===== src/rtl/mmio_port_responder.sv =====
// MMIO responder: synchronized input port with change flag, and an output FIFO drained over PortValid/PortReady.
// Reads are combinational; a push is visible on PortOut one edge later; a full FIFO drops pushes. Optional MMIO_PORT_IRQ_EN adds Irq.
module mmio_port_responder #(
  parameter int          DATA_WIDTH = 32,
  parameter int          IN_WIDTH   = 8,
  parameter int          FIFO_DEPTH = 4,
  parameter logic [31:0] BASE_ADDR  = 32'h1001_0000
) (
  input  logic                  clk,
  input  logic                  reset,
  input  logic                  MemWrite,
  input  logic                  MemRead,
  input  logic [31:0]           Address,
  input  logic [DATA_WIDTH-1:0] WriteData,
  output logic [DATA_WIDTH-1:0] ReadData,
  output logic                  Hit,
  input  logic [IN_WIDTH-1:0]   PortIn,
  output logic [DATA_WIDTH-1:0] PortOut,
  output logic                  PortValid,
`ifdef MMIO_PORT_IRQ_EN
  input  logic                  PortReady,
  output logic                  Irq
`else
  input  logic                  PortReady
`endif
);

  localparam int PW = (FIFO_DEPTH > 1) ? $clog2(FIFO_DEPTH) : 1;
  localparam int CW = $clog2(FIFO_DEPTH + 1);

  logic [1:0]            offset;
  logic                  wr_out, wr_status, wr_ctrl, rd_in;
  logic                  full, empty, pop, do_push, ovf_set;
  logic [DATA_WIDTH-1:0] mem [FIFO_DEPTH];
  logic [PW-1:0]         wr_ptr, rd_ptr;
  logic [CW-1:0]         count;
  logic [DATA_WIDTH-1:0] last_push;
  logic                  overflow, drain_en;
  logic [IN_WIDTH-1:0]   in_meta, in_sync, in_prev;
  logic                  in_changed;
  logic [DATA_WIDTH-1:0] status, ctrl;
  logic                  unused_addr;

  assign offset      = Address[3:2];
  assign unused_addr = ^Address[1:0];
  assign Hit         = (Address[31:4] == BASE_ADDR[31:4]);
  assign wr_out      = Hit & MemWrite & (offset == 2'd0);
  assign wr_status   = Hit & MemWrite & (offset == 2'd1);
  assign wr_ctrl     = Hit & MemWrite & (offset == 2'd3);
  assign rd_in       = Hit & MemRead  & (offset == 2'd2);

  assign full      = (count == CW'(FIFO_DEPTH));
  assign empty     = (count == '0);
  assign PortValid = ~empty & drain_en;
  assign pop       = PortValid & PortReady;
  // A full FIFO still accepts a push when the head leaves in the same cycle.
  assign do_push   = wr_out & (~full | pop);
  assign ovf_set   = wr_out & full & ~pop;
  assign PortOut   = empty ? '0 : mem[rd_ptr];

  always_ff @(posedge clk) begin
    if (do_push) mem[wr_ptr] <= WriteData;
  end

  always_ff @(posedge clk or negedge reset) begin
    if (!reset) begin
      wr_ptr    <= '0;
      rd_ptr    <= '0;
      count     <= '0;
      last_push <= '0;
      overflow  <= 1'b0;
      drain_en  <= 1'b1;
    end else begin
      if (do_push) wr_ptr <= wr_ptr + PW'(1);
      if (pop)     rd_ptr <= rd_ptr + PW'(1);
      case ({do_push, pop})
        2'b10:   count <= count + CW'(1);
        2'b01:   count <= count - CW'(1);
        default: count <= count;
      endcase
      if (wr_out) last_push <= WriteData;
      if (ovf_set)                       overflow <= 1'b1;
      else if (wr_status & WriteData[3]) overflow <= 1'b0;
      if (wr_ctrl) drain_en <= WriteData[0];
    end
  end

  always_ff @(posedge clk or negedge reset) begin
    if (!reset) begin
      in_meta    <= '0;
      in_sync    <= '0;
      in_prev    <= '0;
      in_changed <= 1'b0;
    end else begin
      in_meta <= PortIn;
      in_sync <= in_meta;
      in_prev <= in_sync;
      // A fresh change outranks a clearing read in the same cycle.
      if (in_sync != in_prev) in_changed <= 1'b1;
      else if (rd_in)         in_changed <= 1'b0;
    end
  end

`ifdef MMIO_PORT_IRQ_EN
  logic irq_en, drained, was_empty, irq_q, drain_pulse;

  assign drain_pulse = empty & ~was_empty;
  assign Irq         = irq_q;

  always_ff @(posedge clk or negedge reset) begin
    if (!reset) begin
      irq_en    <= 1'b0;
      drained   <= 1'b0;
      was_empty <= 1'b1;
      irq_q     <= 1'b0;
    end else begin
      if (wr_ctrl) irq_en <= WriteData[1];
      if (drain_pulse)                   drained <= 1'b1;
      else if (wr_status & WriteData[9]) drained <= 1'b0;
      was_empty <= empty;
      irq_q     <= irq_en & (in_changed | overflow | drain_pulse);
    end
  end
`endif

  always_comb begin
    status      = '0;
    status[0]   = full;
    status[1]   = empty;
    status[2]   = in_changed;
    status[3]   = overflow;
    status[8:4] = 5'(count);
    ctrl        = '0;
    ctrl[0]     = drain_en;
`ifdef MMIO_PORT_IRQ_EN
    status[9]   = drained;
    ctrl[1]     = irq_en;
`endif
    ReadData = '0;
    if (Hit & MemRead & reset) begin
      case (offset)
        2'd0:    ReadData = last_push;
        2'd1:    ReadData = status;
        2'd2:    ReadData = DATA_WIDTH'(in_sync);
        default: ReadData = ctrl;
      endcase
    end
  end

endmodule


===== config.mk =====
export PLATFORM = ihp-sg13g2
export DESIGN_NAME = mmio_port_responder
export DESIGN_NICKNAME = d
export VERILOG_FILES = /design/src/rtl/mmio_port_responder.sv
export SDC_FILE = /design/constraint.sdc
export NUM_CORES = 1
export LEC_CHECK = 0
export BUFFER_PORTS_ARGS = -buffer_cell sg13g2_buf_2
export CORE_MARGIN = 25
export CORE_UTILIZATION = 55
export CTS_CLUSTER_SIZE = 6
export DETAILED_ROUTE_END_ITERATION = 8
export HOLD_SLACK_MARGIN = 0.08
export PLACE_DENSITY = 0.82
export SYNTH_ARGS = -nofsm -noshare
export SYNTH_HDL_FRONTEND = slang
export SYNTH_SLANG_ARGS = --single-unit

===== constraint.sdc =====
create_clock -name clk -period 2.2 [get_ports clk]
set_clock_uncertainty 0.05 [all_clocks]
set_input_delay 0.33 -clock clk [delete_from_list [all_inputs] [get_ports clk]]
set_output_delay 0.33 -clock clk [all_outputs]
set_load 0.03 [all_outputs]

==> impl_metrics.py, run 1 <==
metrics = {
    "synthesis": {
        "synth-warning-count": 1,
        "avgSynthCellArea_um2": 26.5,
        "syn_inst": 600,
        "syn-cell-area_mm2": 0.0159,
        "yosysSeqAreaShare": 0.599,
        "synth_seq_cells": 194,
        "synth_cell_types": 33,
    },
    "global_route": {
        "grt_max_degree": 17,
        "antenna_found_initial": 0,
        "globalRouteTotalUtil": 0.0843,
        "overflow": 0,
        "grt_pass1_vias": 6202,
        "grt_pass1_wl_mm": 46.3,
    },
    "timing": {
        "tns_ps": 0,
        "fmax_ghz": 0.483,
        "grt_setup_unrepaired": "no",
        "slew_violations": 0,
        "tightest_slew_ps": 435,
        "finalHoldViolCount": 0,
        "whs_ps": 130,
        "fin_crit_sh": 0.940,
        "maxSlewHeadroom": 0.826,
        "min_period_ps": 2070,
        "setup_viol": 0,
        "drv_fanout": 1,
    },
    "floorplanning": {
        "core_mm2": 0.0282,
        "ios": 143,
        "fp.dieW_um": 220,
        "taps": 0,
        "initial_core_util": 0.563,
        "row_count": 44,
        "chipHeight_um": 220,
        "die-area_mm2": 0.0484,
    },
    "clock_tree": {
        "cts_buffers": 49,
        "cts.path.max_buffers": 3,
        "root_buffer": "buf_8",
        "clk_pin_slew_ps": 30,
        "cts_tree": "done",
        "cts_max_level": 5,
        "clock_sinks": 194,
        "clock_latency_ps": 370,
        "cts_resized": 0,
    },
    "route": {
        "wl_per_cell_um": 32.3,
        "metal2_length_mm": 17.5,
        "ant_nets": 0,
        "firstDrtPassIters": 4,
        "drc": 0,
        "drt_wl_total_mm": 30.7,
        "wl_metal3_mm": 12.6,
        "vias": 5697,
        "via_per_inst": 6.00,
        "drt_iter0_drc": 185,
        "wl_metal4_um": 645,
    },
    "setup_path": {
        "cp-start-kind": "input pin",
        "setup.worst_path.class": "input pin to output pin",
        "path_max_fanout": 8,
        "worstPathArrival_ps": 1690,
        "endpoint_kind": "output pin",
        "cp.required_ps": 1820,
    },
    "place": {
        "port_buffers": 140,
        "gp_congestion": 0.549,
        "hpwl_mm": 23.6,
    },
    "final_layout": {
        "final_common_cell": "dfrbpq_1",
        "fin_nets": 1026,
        "layout_common_cells": "194 x dfrbpq_1, 168 x mux2_1, 153 x buf_2",
        "area_growth_pct": 24.7,
        "antenna_cells": 0,
        "drive_gt1_frac": 0.226,
    },
    "status": {
        "status": "finished, violations left",
        "violations": "fanout limit",
    },
    "power": {
        "p_per_area_mw_per_mm2": 469,
        "p_leak_nw": 671,
        "vdd_drop_max_uv": 5860,
    },
    "worst_hold_path": {
        "worstHoldPathType": "input pin to flip-flop",
    },
    "run": {
        "drv_cap": 0,
    },
}
-- registers in the layout, summed over array words and instances, names as in the netlist --
signal	count
mem	128
last_push	32
in_meta	8
in_prev	8
in_sync	8
count	3
rd_ptr	2
wr_ptr	2
drain_en	1
in_changed	1
overflow	1
-- cells by family after synthesis --
family,synth area share
other,0.000457
and+or+nand+nor,0.0775
muxes,0.271
buffers and inverters,0.0307
xor gates and xnor gates,0.0119
AOI/OAI and AO/OA,0.00981
DFF,0.599
-- synthesized netlist by cell type --
master	n	share of area
a21o_1	2	0.0016
a21oi_1	3	0.0017
a22oi_1	7	0.0048
and2_1	29	0.017
and2_2	1	0.00069
and3_1	1	0.00080
and4_1	1	0.00091
and4_2	1	0.0010
buf_1	20	0.0091
buf_2	7	0.0040
buf_4	11	0.010
buf_8	3	0.0045
dfrbpq_1	194	0.60
inv_1	9	0.0031
mux2_1	168	0.19
mux4_1	33	0.079
nand2_1	11	0.0050
nand2b_1	3	0.0017
nand3_1	3	0.0017
nand3b_1	1	0.00080
nand4_1	8	0.0055
nor2_1	13	0.0059
nor2_2	1	0.00069
nor2b_1	34	0.019
nor3_1	6	0.0034
nor4_1	5	0.0034
nor4_2	6	0.0082
o21ai_1	3	0.0017
or2_2	1	0.00069
or4_1	1	0.00091
tiehi	1	0.00046
xnor2_1	4	0.0037
xor2_1	9	0.0082
-- final cells by class --
type	instances	area [um^2]
Inverter	9	49.0
Multi-Input combinational cell	355	5880
Sequential cell	194	9500
Tie cell	128	929
Fill cell	1189	8380
Timing Repair Buffer	212	1920
Clock inverter	2	10.9
Clock buffer	49	1500
-- per-layer routing --
layer,share of wire,up-vias,GRT usage
Metal3,0.41,97,0.125
Metal1,-,2923,-
Metal2,0.57,2677,0.222
Metal4,0.021,0,0.000274
Metal5,0,-,0
-- worst paths after layout --
| check | from | to | slack (ps) | cells after the start |
|---|---|---|---|---|
| worst max-delay path | Address[5] | ReadData[29] | 130 | 8 |
| worst min-delay path | WriteData[13] | mem[2][13] | 130 | 2 |
| worst max register to register | count[0] | mem[2][15] | 470 | 8 |
| worst min register to register | in_meta[3] | in_sync[3] | 140 | 0 |
| max in group asynchronous | reset | last_push[22] | 670 | 6 |
| min in group asynchronous | reset | last_push[13] | 370 | 2 |
-- power breakdown --
group          internal, W  switching, W
Combinational     0.000749      0.000437
Sequential         0.00482     0.0000564
Clock              0.00216       0.00106
Total              0.00773       0.00155
-- what timing repair did --
item / 4_1_cts / 5_1_grt
setup buffers: 0 / 0
hold buffers: 8 / 0
hold endpoints to repair: 8 / 0
-- through the flow --
stage               setup WS [ps]  area (um^2)  power [W]  utilization  instances
floorplan                     458        16800    0.00584            -        727
global placement              156        18200    0.00608        0.644        890
detailed placement            114        18200    0.00610        0.644        890
CTS                           102        19800    0.00932        0.703        949
global route                 4.88        19800    0.00951        0.703        949
finish                        132        19800    0.00928        0.703        949
-- critical path: stages --
cell,delay [ps]
buf_2,60
nor4_2,170
nand4_1,230
nor4_2,230
and2_1,210
buf_1,200
and2_1,130
buf_2,120
(Power assumes the default switching activity.)
==> run 2, diff against run 1 <==
--- a/config.mk
+++ b/config.mk
@@ -12,6 +12,7 @@
 export DETAILED_ROUTE_END_ITERATION = 8
 export HOLD_SLACK_MARGIN = 0.08
 export PLACE_DENSITY = 0.82
+export REMOVE_ABC_BUFFERS = 1
 export SYNTH_ARGS = -nofsm -noshare
 export SYNTH_HDL_FRONTEND = slang
 export SYNTH_SLANG_ARGS = --single-unit
==> run 2 against run 1 <==
The run still ends with fanout limit unresolved. Routed wire length is 0.11% lower. Flip-flop and latch count stayed put. Cell area hardly changed. Via count is 2.1% lower. Highest routed layer unchanged. Largest cell class unchanged.
==> impl_metrics.py, run 2 (synthesis gave the netlist of run 1 again) <==
metrics = {
    "clock_tree": {
        "root_buffer": "buf_8",
        "cts_buffers": 49,
        "clk_pin_slew_ps": 30,
        "cts_tree": "done",
        "cts_max_level": 5,
        "clock_sinks": 194,
        "cts.path.max_buffers": 3,
        "clock_latency_ps": 370,
    },
    "timing": {
        "drv_fanout": 1,
        "fmax_ghz": 0.480,
        "min_period_ps": 2080,
        "setup_viol": 0,
        "grt_setup_unrepaired": "no",
        "maxSlewHeadroom": 0.835,
        "slew_violations": 0,
        "tightest_slew_ps": 414,
        "fin_crit_sh": 0.947,
        "finalHoldViolCount": 0,
    },
    "status": {
        "violations": "fanout limit",
        "status": "finished, violations left",
    },
    "route": {
        "wl_per_cell_um": 32.4,
        "firstDrtPassIters": 4,
        "via_per_inst": 5.90,
        "vias": 5575,
        "drc": 0,
        "ant_nets": 0,
        "drt_iter0_drc": 202,
        "drt_wl_total_mm": 30.6,
    },
    "floorplanning": {
        "core_mm2": 0.0282,
        "die-area_mm2": 0.0484,
        "taps": 0,
        "chipHeight_um": 220,
        "initial_core_util": 0.563,
        "fp.dieW_um": 220,
        "ios": 143,
        "row_count": 44,
    },
    "place": {
        "port_buffers": 140,
        "hpwl_mm": 23.5,
        "gp_congestion": 0.601,
        "dp_cells": 886,
    },
    "final_layout": {
        "largestRegisters": "mem (128), last_push (32)",
        "regMostFlops": "mem",
        "largest_register_ffs": 128,
        "area_growth_pct": 24.6,
        "drive_gt1_frac": 0.234,
        "fin_nets": 1022,
        "layout_common_cells": "194 x dfrbpq_1, 168 x mux2_1, 158 x buf_2",
        "fillCellCount": 1169,
        "final_common_cell": "dfrbpq_1",
        "antenna_cells": 0,
        "stdcell_count": 945,
    },
    "setup_path": {
        "cp-startpoint": "rd_ptr[0]",
        "path_cells": "buf_1 -> mux4_1 -> nor2b_1 -> buf_2",
        "cp-start-kind": "flip-flop",
        "crit_family": "buffers and inverters",
        "path_max_fanout": 8,
        "worst-path-buf-inv": 2,
        "r2r_cells": 8,
        "cp.required_ps": 1820,
        "r2r-end": "mem[2][4]",
        "r2r_start": "count[0]",
        "setup.worst_path.class": "flip-flop to output pin",
        "endpoint_kind": "output pin",
        "reg2reg_slack_ps": 450,
        "critical-path-max-stage-delay_ps": 400,
        "worstPathArrival_ps": 1700,
        "slowest_stage": "buf_1",
    },
    "global_route": {
        "grt_pass1_vias": 6270,
        "globalRouteTotalUtil": 0.0852,
        "overflow": 0,
        "antenna_found_initial": 0,
        "grt_pass1_wl_mm": 46.9,
        "grt_max_degree": 17,
    },
    "run": {
        "drv_cap": 0,
    },
    "power": {
        "vdd_drop_max_uv": 15400,
        "total_power_w": 0.00929,
        "p_leak_nw": 677,
        "p_per_area_mw_per_mm2": 470,
    },
    "worst_hold_path": {
        "worstHoldPathType": "input pin to async pin",
    },
}
run 2: cell types whose count changed in the layout (fill, tap and decap cells not counted):
cell	previous run	this run
buf_1	49	38
buf_2	153	158
buf_4	0	3
buf_8	35	34
run 2: layer usage:
metal	share of wire	track usage	wire [um]
Metal2	0.52	0.204	16000
Metal5	0	0	0
Metal3	0.47	0.143	14400
Metal4	0.0082	0	251
run 2: layout make-up:
type                       count  area [um^2]  share of cell area
tie                          128          929              0.0470
inverter                       9         49.0             0.00248
clock inverter                 2         10.9            0.000550
timing repair buffer         208         1910              0.0964
multi-input combinational    355         5880               0.297
sequential                   194         9500               0.480
clock buffer                  49         1500              0.0760
run 2: worst max path at each step:
stage,end,cells after the start
finish,PortOut[9],4
global route,ReadData[10],9
CTS,PortOut[9],4
detailed placement,ReadData[11],9
global placement,ReadData[30],9
floorplan,mem[1][0],5
run 2: metrics by stage:
| step | hold WS (ps) | instance area [um^2] | util | worst slack, ps | setup TNS, ps |
|---|---|---|---|---|---|
| 3_5_place_dp | 136 | 18100 | 0.644 | 111 | 0 |
| 3_3_place_gp | 136 | 18100 | 0.644 | 146 | 0 |
| 4_1_cts | 102 | 19800 | 0.702 | 79.5 | 0 |
| 5_1_grt | 93.4 | 19800 | 0.702 | 7.44 | 0 |
| 2_1_floorplan | 134 | 16400 | - | -1180 | -122890 |
| 6_report | 120 | 19800 | 0.702 | 117 | 0 |
run 2: timing repair:
item / CTS / global route
setup endpoints to repair: 0 / 2
setup buffers: 0 / 0
resized for setup: 0 / 0
endpoints found under the hold margin: 8 / 0
hold buffers: 8 / 0
run 2: where the power goes:
part / switching [W] / internal (W) / total [W]
clock: 0.00106 / 0.00216 / 0.00322
combinational: 0.000440 / 0.000746 / 0.00119
sequential: 0.0000628 / 0.00482 / 0.00489
total: 0.00156 / 0.00773 / 0.00929
==> run 3, diff against run 2 <==
--- a/config.mk
+++ b/config.mk
@@ -5,13 +5,14 @@
 export SDC_FILE = /design/constraint.sdc
 export NUM_CORES = 1
 export LEC_CHECK = 0
-export BUFFER_PORTS_ARGS = -buffer_cell sg13g2_buf_2
-export CORE_MARGIN = 25
+export CORE_MARGIN = 30
 export CORE_UTILIZATION = 55
 export CTS_CLUSTER_SIZE = 6
 export DETAILED_ROUTE_END_ITERATION = 8
+export DONT_BUFFER_PORTS = 1
 export HOLD_SLACK_MARGIN = 0.08
-export PLACE_DENSITY = 0.82
+export PLACE_DENSITY = 0.76
+export RECOVER_POWER = 100
 export REMOVE_ABC_BUFFERS = 1
 export SYNTH_ARGS = -nofsm -noshare
 export SYNTH_HDL_FRONTEND = slang
==> run 3 against run 2 <==
The run still ends with fanout limit unresolved. Die area grew 9.3%. Total power grew 0.21%. Hold slack lost 12 ps. Critical endpoint is now ReadData[26]. Setup slack gained 18 ps. First-iteration DRC count grew 17%. Global-route usage shrank 0.60 points. Clock power is essentially flat. Cell area shrank 3.1%. Sequential share of layout area grew 1.5 points. Fmax grew 0.87%. Utilization shrank 2.2 points. Final cell count shrank 9.6%.
==> impl_metrics.py, run 3 (synthesis gave the netlist of run 1 again) <==
metrics = {
    "global_route": {
        "grt_pass1_vias": 5831,
        "antenna_found_initial": 0,
        "globalRouteTotalUtil": 0.0792,
        "overflow": 0,
        "grt_max_degree": 26,
        "grt_pass1_wl_mm": 46.2,
    },
    "route": {
        "via_per_inst": 6.25,
        "vias": 5339,
        "drt_wl_total_mm": 32.0,
        "firstDrtPassIters": 4,
        "wl_per_cell_um": 37.5,
        "drt_iter0_drc": 236,
        "drc": 0,
        "ant_nets": 0,
    },
    "setup_path": {
        "cp.required_ps": 1820,
        "critical-path-max-stage-delay_ps": 230,
        "path_cells": "nor4_1 -> nand2_1 -> nor4_2 -> and2_1 -> buf_8 -> buf_1 -> and2_1",
        "setup.worst_path.class": "input pin to output pin",
        "path_max_fanout": 8,
        "worstPathArrival_ps": 1690,
        "worst_path_most_repeated_cell": "and2_1",
        "r2r_cells": 7,
        "cp-start-kind": "input pin",
        "endpoint_kind": "output pin",
        "slowest_stage": "nor4_1",
    },
    "timing": {
        "min_period_ps": 2070,
        "fin_crit_sh": 0.939,
        "setup_slack_ps": 134,
        "maxSlewHeadroom": 0.847,
        "tightest_slew_ps": 384,
        "whs_ps": 107,
        "slew_violations": 0,
        "fmax_ghz": 0.484,
        "setup_viol": 0,
        "grt_setup_unrepaired": "no",
        "drv_fanout": 1,
        "finalHoldViolCount": 0,
    },
    "power": {
        "p_leak_nw": 714,
        "vdd_drop_max_uv": 6370,
        "p_per_area_mw_per_mm2": 486,
    },
    "place": {
        "pre_cts_ws_ps": 121,
        "port_buffers": 0,
        "hpwl_mm": 22.9,
        "gp_congestion": 0.616,
        "dp_cells": 745,
        "placed_cell_area_mm2": 0.0169,
    },
    "final_layout": {
        "largestRegisters": "mem (128), last_push (32)",
        "regMostFlops": "mem",
        "final_common_cell": "dfrbpq_1",
        "largest_register_ffs": 128,
        "area_growth_pct": 20.7,
        "fillCellCount": 1165,
        "drive_gt1_frac": 0.0749,
        "final_util": 0.680,
        "fin_nets": 931,
        "stdcell_count": 854,
        "layout_common_cells": "194 x dfrbpq_1, 168 x mux2_1, 128 x tiehi",
        "fin_area_mm2": 0.0192,
        "antenna_cells": 0,
    },
    "floorplanning": {
        "chipHeight_um": 230,
        "fp.dieW_um": 230,
        "core_mm2": 0.0282,
        "die-area_mm2": 0.0529,
        "taps": 0,
        "row_count": 44,
        "ios": 143,
        "initial_core_util": 0.563,
    },
    "clock_tree": {
        "root_buffer": "buf_8",
        "cts_tree": "done",
        "cts_max_level": 5,
        "clock_latency_ps": 370,
        "clk_pin_slew_ps": 30,
        "cts_buffers": 49,
        "cts_resized": 0,
        "cts.path.max_buffers": 3,
        "clock_sinks": 194,
    },
    "run": {
        "drv_cap": 0,
    },
    "status": {
        "status": "finished, violations left",
        "violations": "fanout limit",
    },
    "worst_hold_path": {
        "holdPathStages": 2,
        "worstHoldPathType": "input pin to flip-flop",
    },
}
-- run 3: cell types whose count changed in the layout (fill, tap and decap cells not counted), sizes merged --
cell	delta
dlygate4sd3	+38
buf	-129
-- run 3: path summary, 6_finish.rpt --
kind	to	slack (ps)	startpoint
max	ReadData[26]	130	Address[11]
min	in_changed	110	Address[3]
max reg2reg	mem[2][14]	410	count[1]
min reg2reg	in_sync[2]	140	in_meta[2]
max in group asynchronous	count[2]	670	reset
min in group asynchronous	last_push[0]	400	reset
-- run 3: timing repair --
action	4_1_cts	5_1_grt
endpoints found under the setup margin	0	8
hold buffers	46	0
hold endpoints to repair	170	0
setup buffers	0	2
-- run 3: through the flow --
stage / setup TNS (ps) / power [W]
6_report: 0 / 0.00931
5_1_grt: 0 / 0.00955
4_1_cts: 0 / 0.00935
3_5_place_dp: 0 / 0.00604
3_3_place_gp: 0 / 0.00602
2_1_floorplan: -122890 / 0.00589
-- run 3: where the power goes --
part	internal [W]	switching [W]	total [W]
sequential	0.00482	0.0000687	0.00489
clock	0.00216	0.00107	0.00323
combinational	0.000758	0.000430	0.00119
-- run 3: layout make-up --
cell class                 instances  area, um^2  share of cell area
sequential                       194        9500               0.496
multi-input combinational        355        5870               0.306
clock buffer                      49        1500              0.0785
timing repair buffer             117        1310              0.0682
tie                              128         929              0.0485
inverter                           9        49.0             0.00256
clock inverter                     2        10.9            0.000568
-- run 3: worst max-delay path: cells and delay by family --
family                 cells  cell delay (ps)
AND/OR/NAND/NOR            5             1080
buffers and inverters      2              280
-- run 3: layer usage --
metal | part of all wire | wire (um) | global-route usage | up-vias
Metal1 | - | - | - | 2727
Metal2 | 0.52 | 16800 | 0.192 | 2543
Metal3 | 0.46 | 14800 | 0.130 | 69
Metal4 | 0.014 | 459 | 0.00151 | 0
Metal5 | 0 | 0 | 0 | -
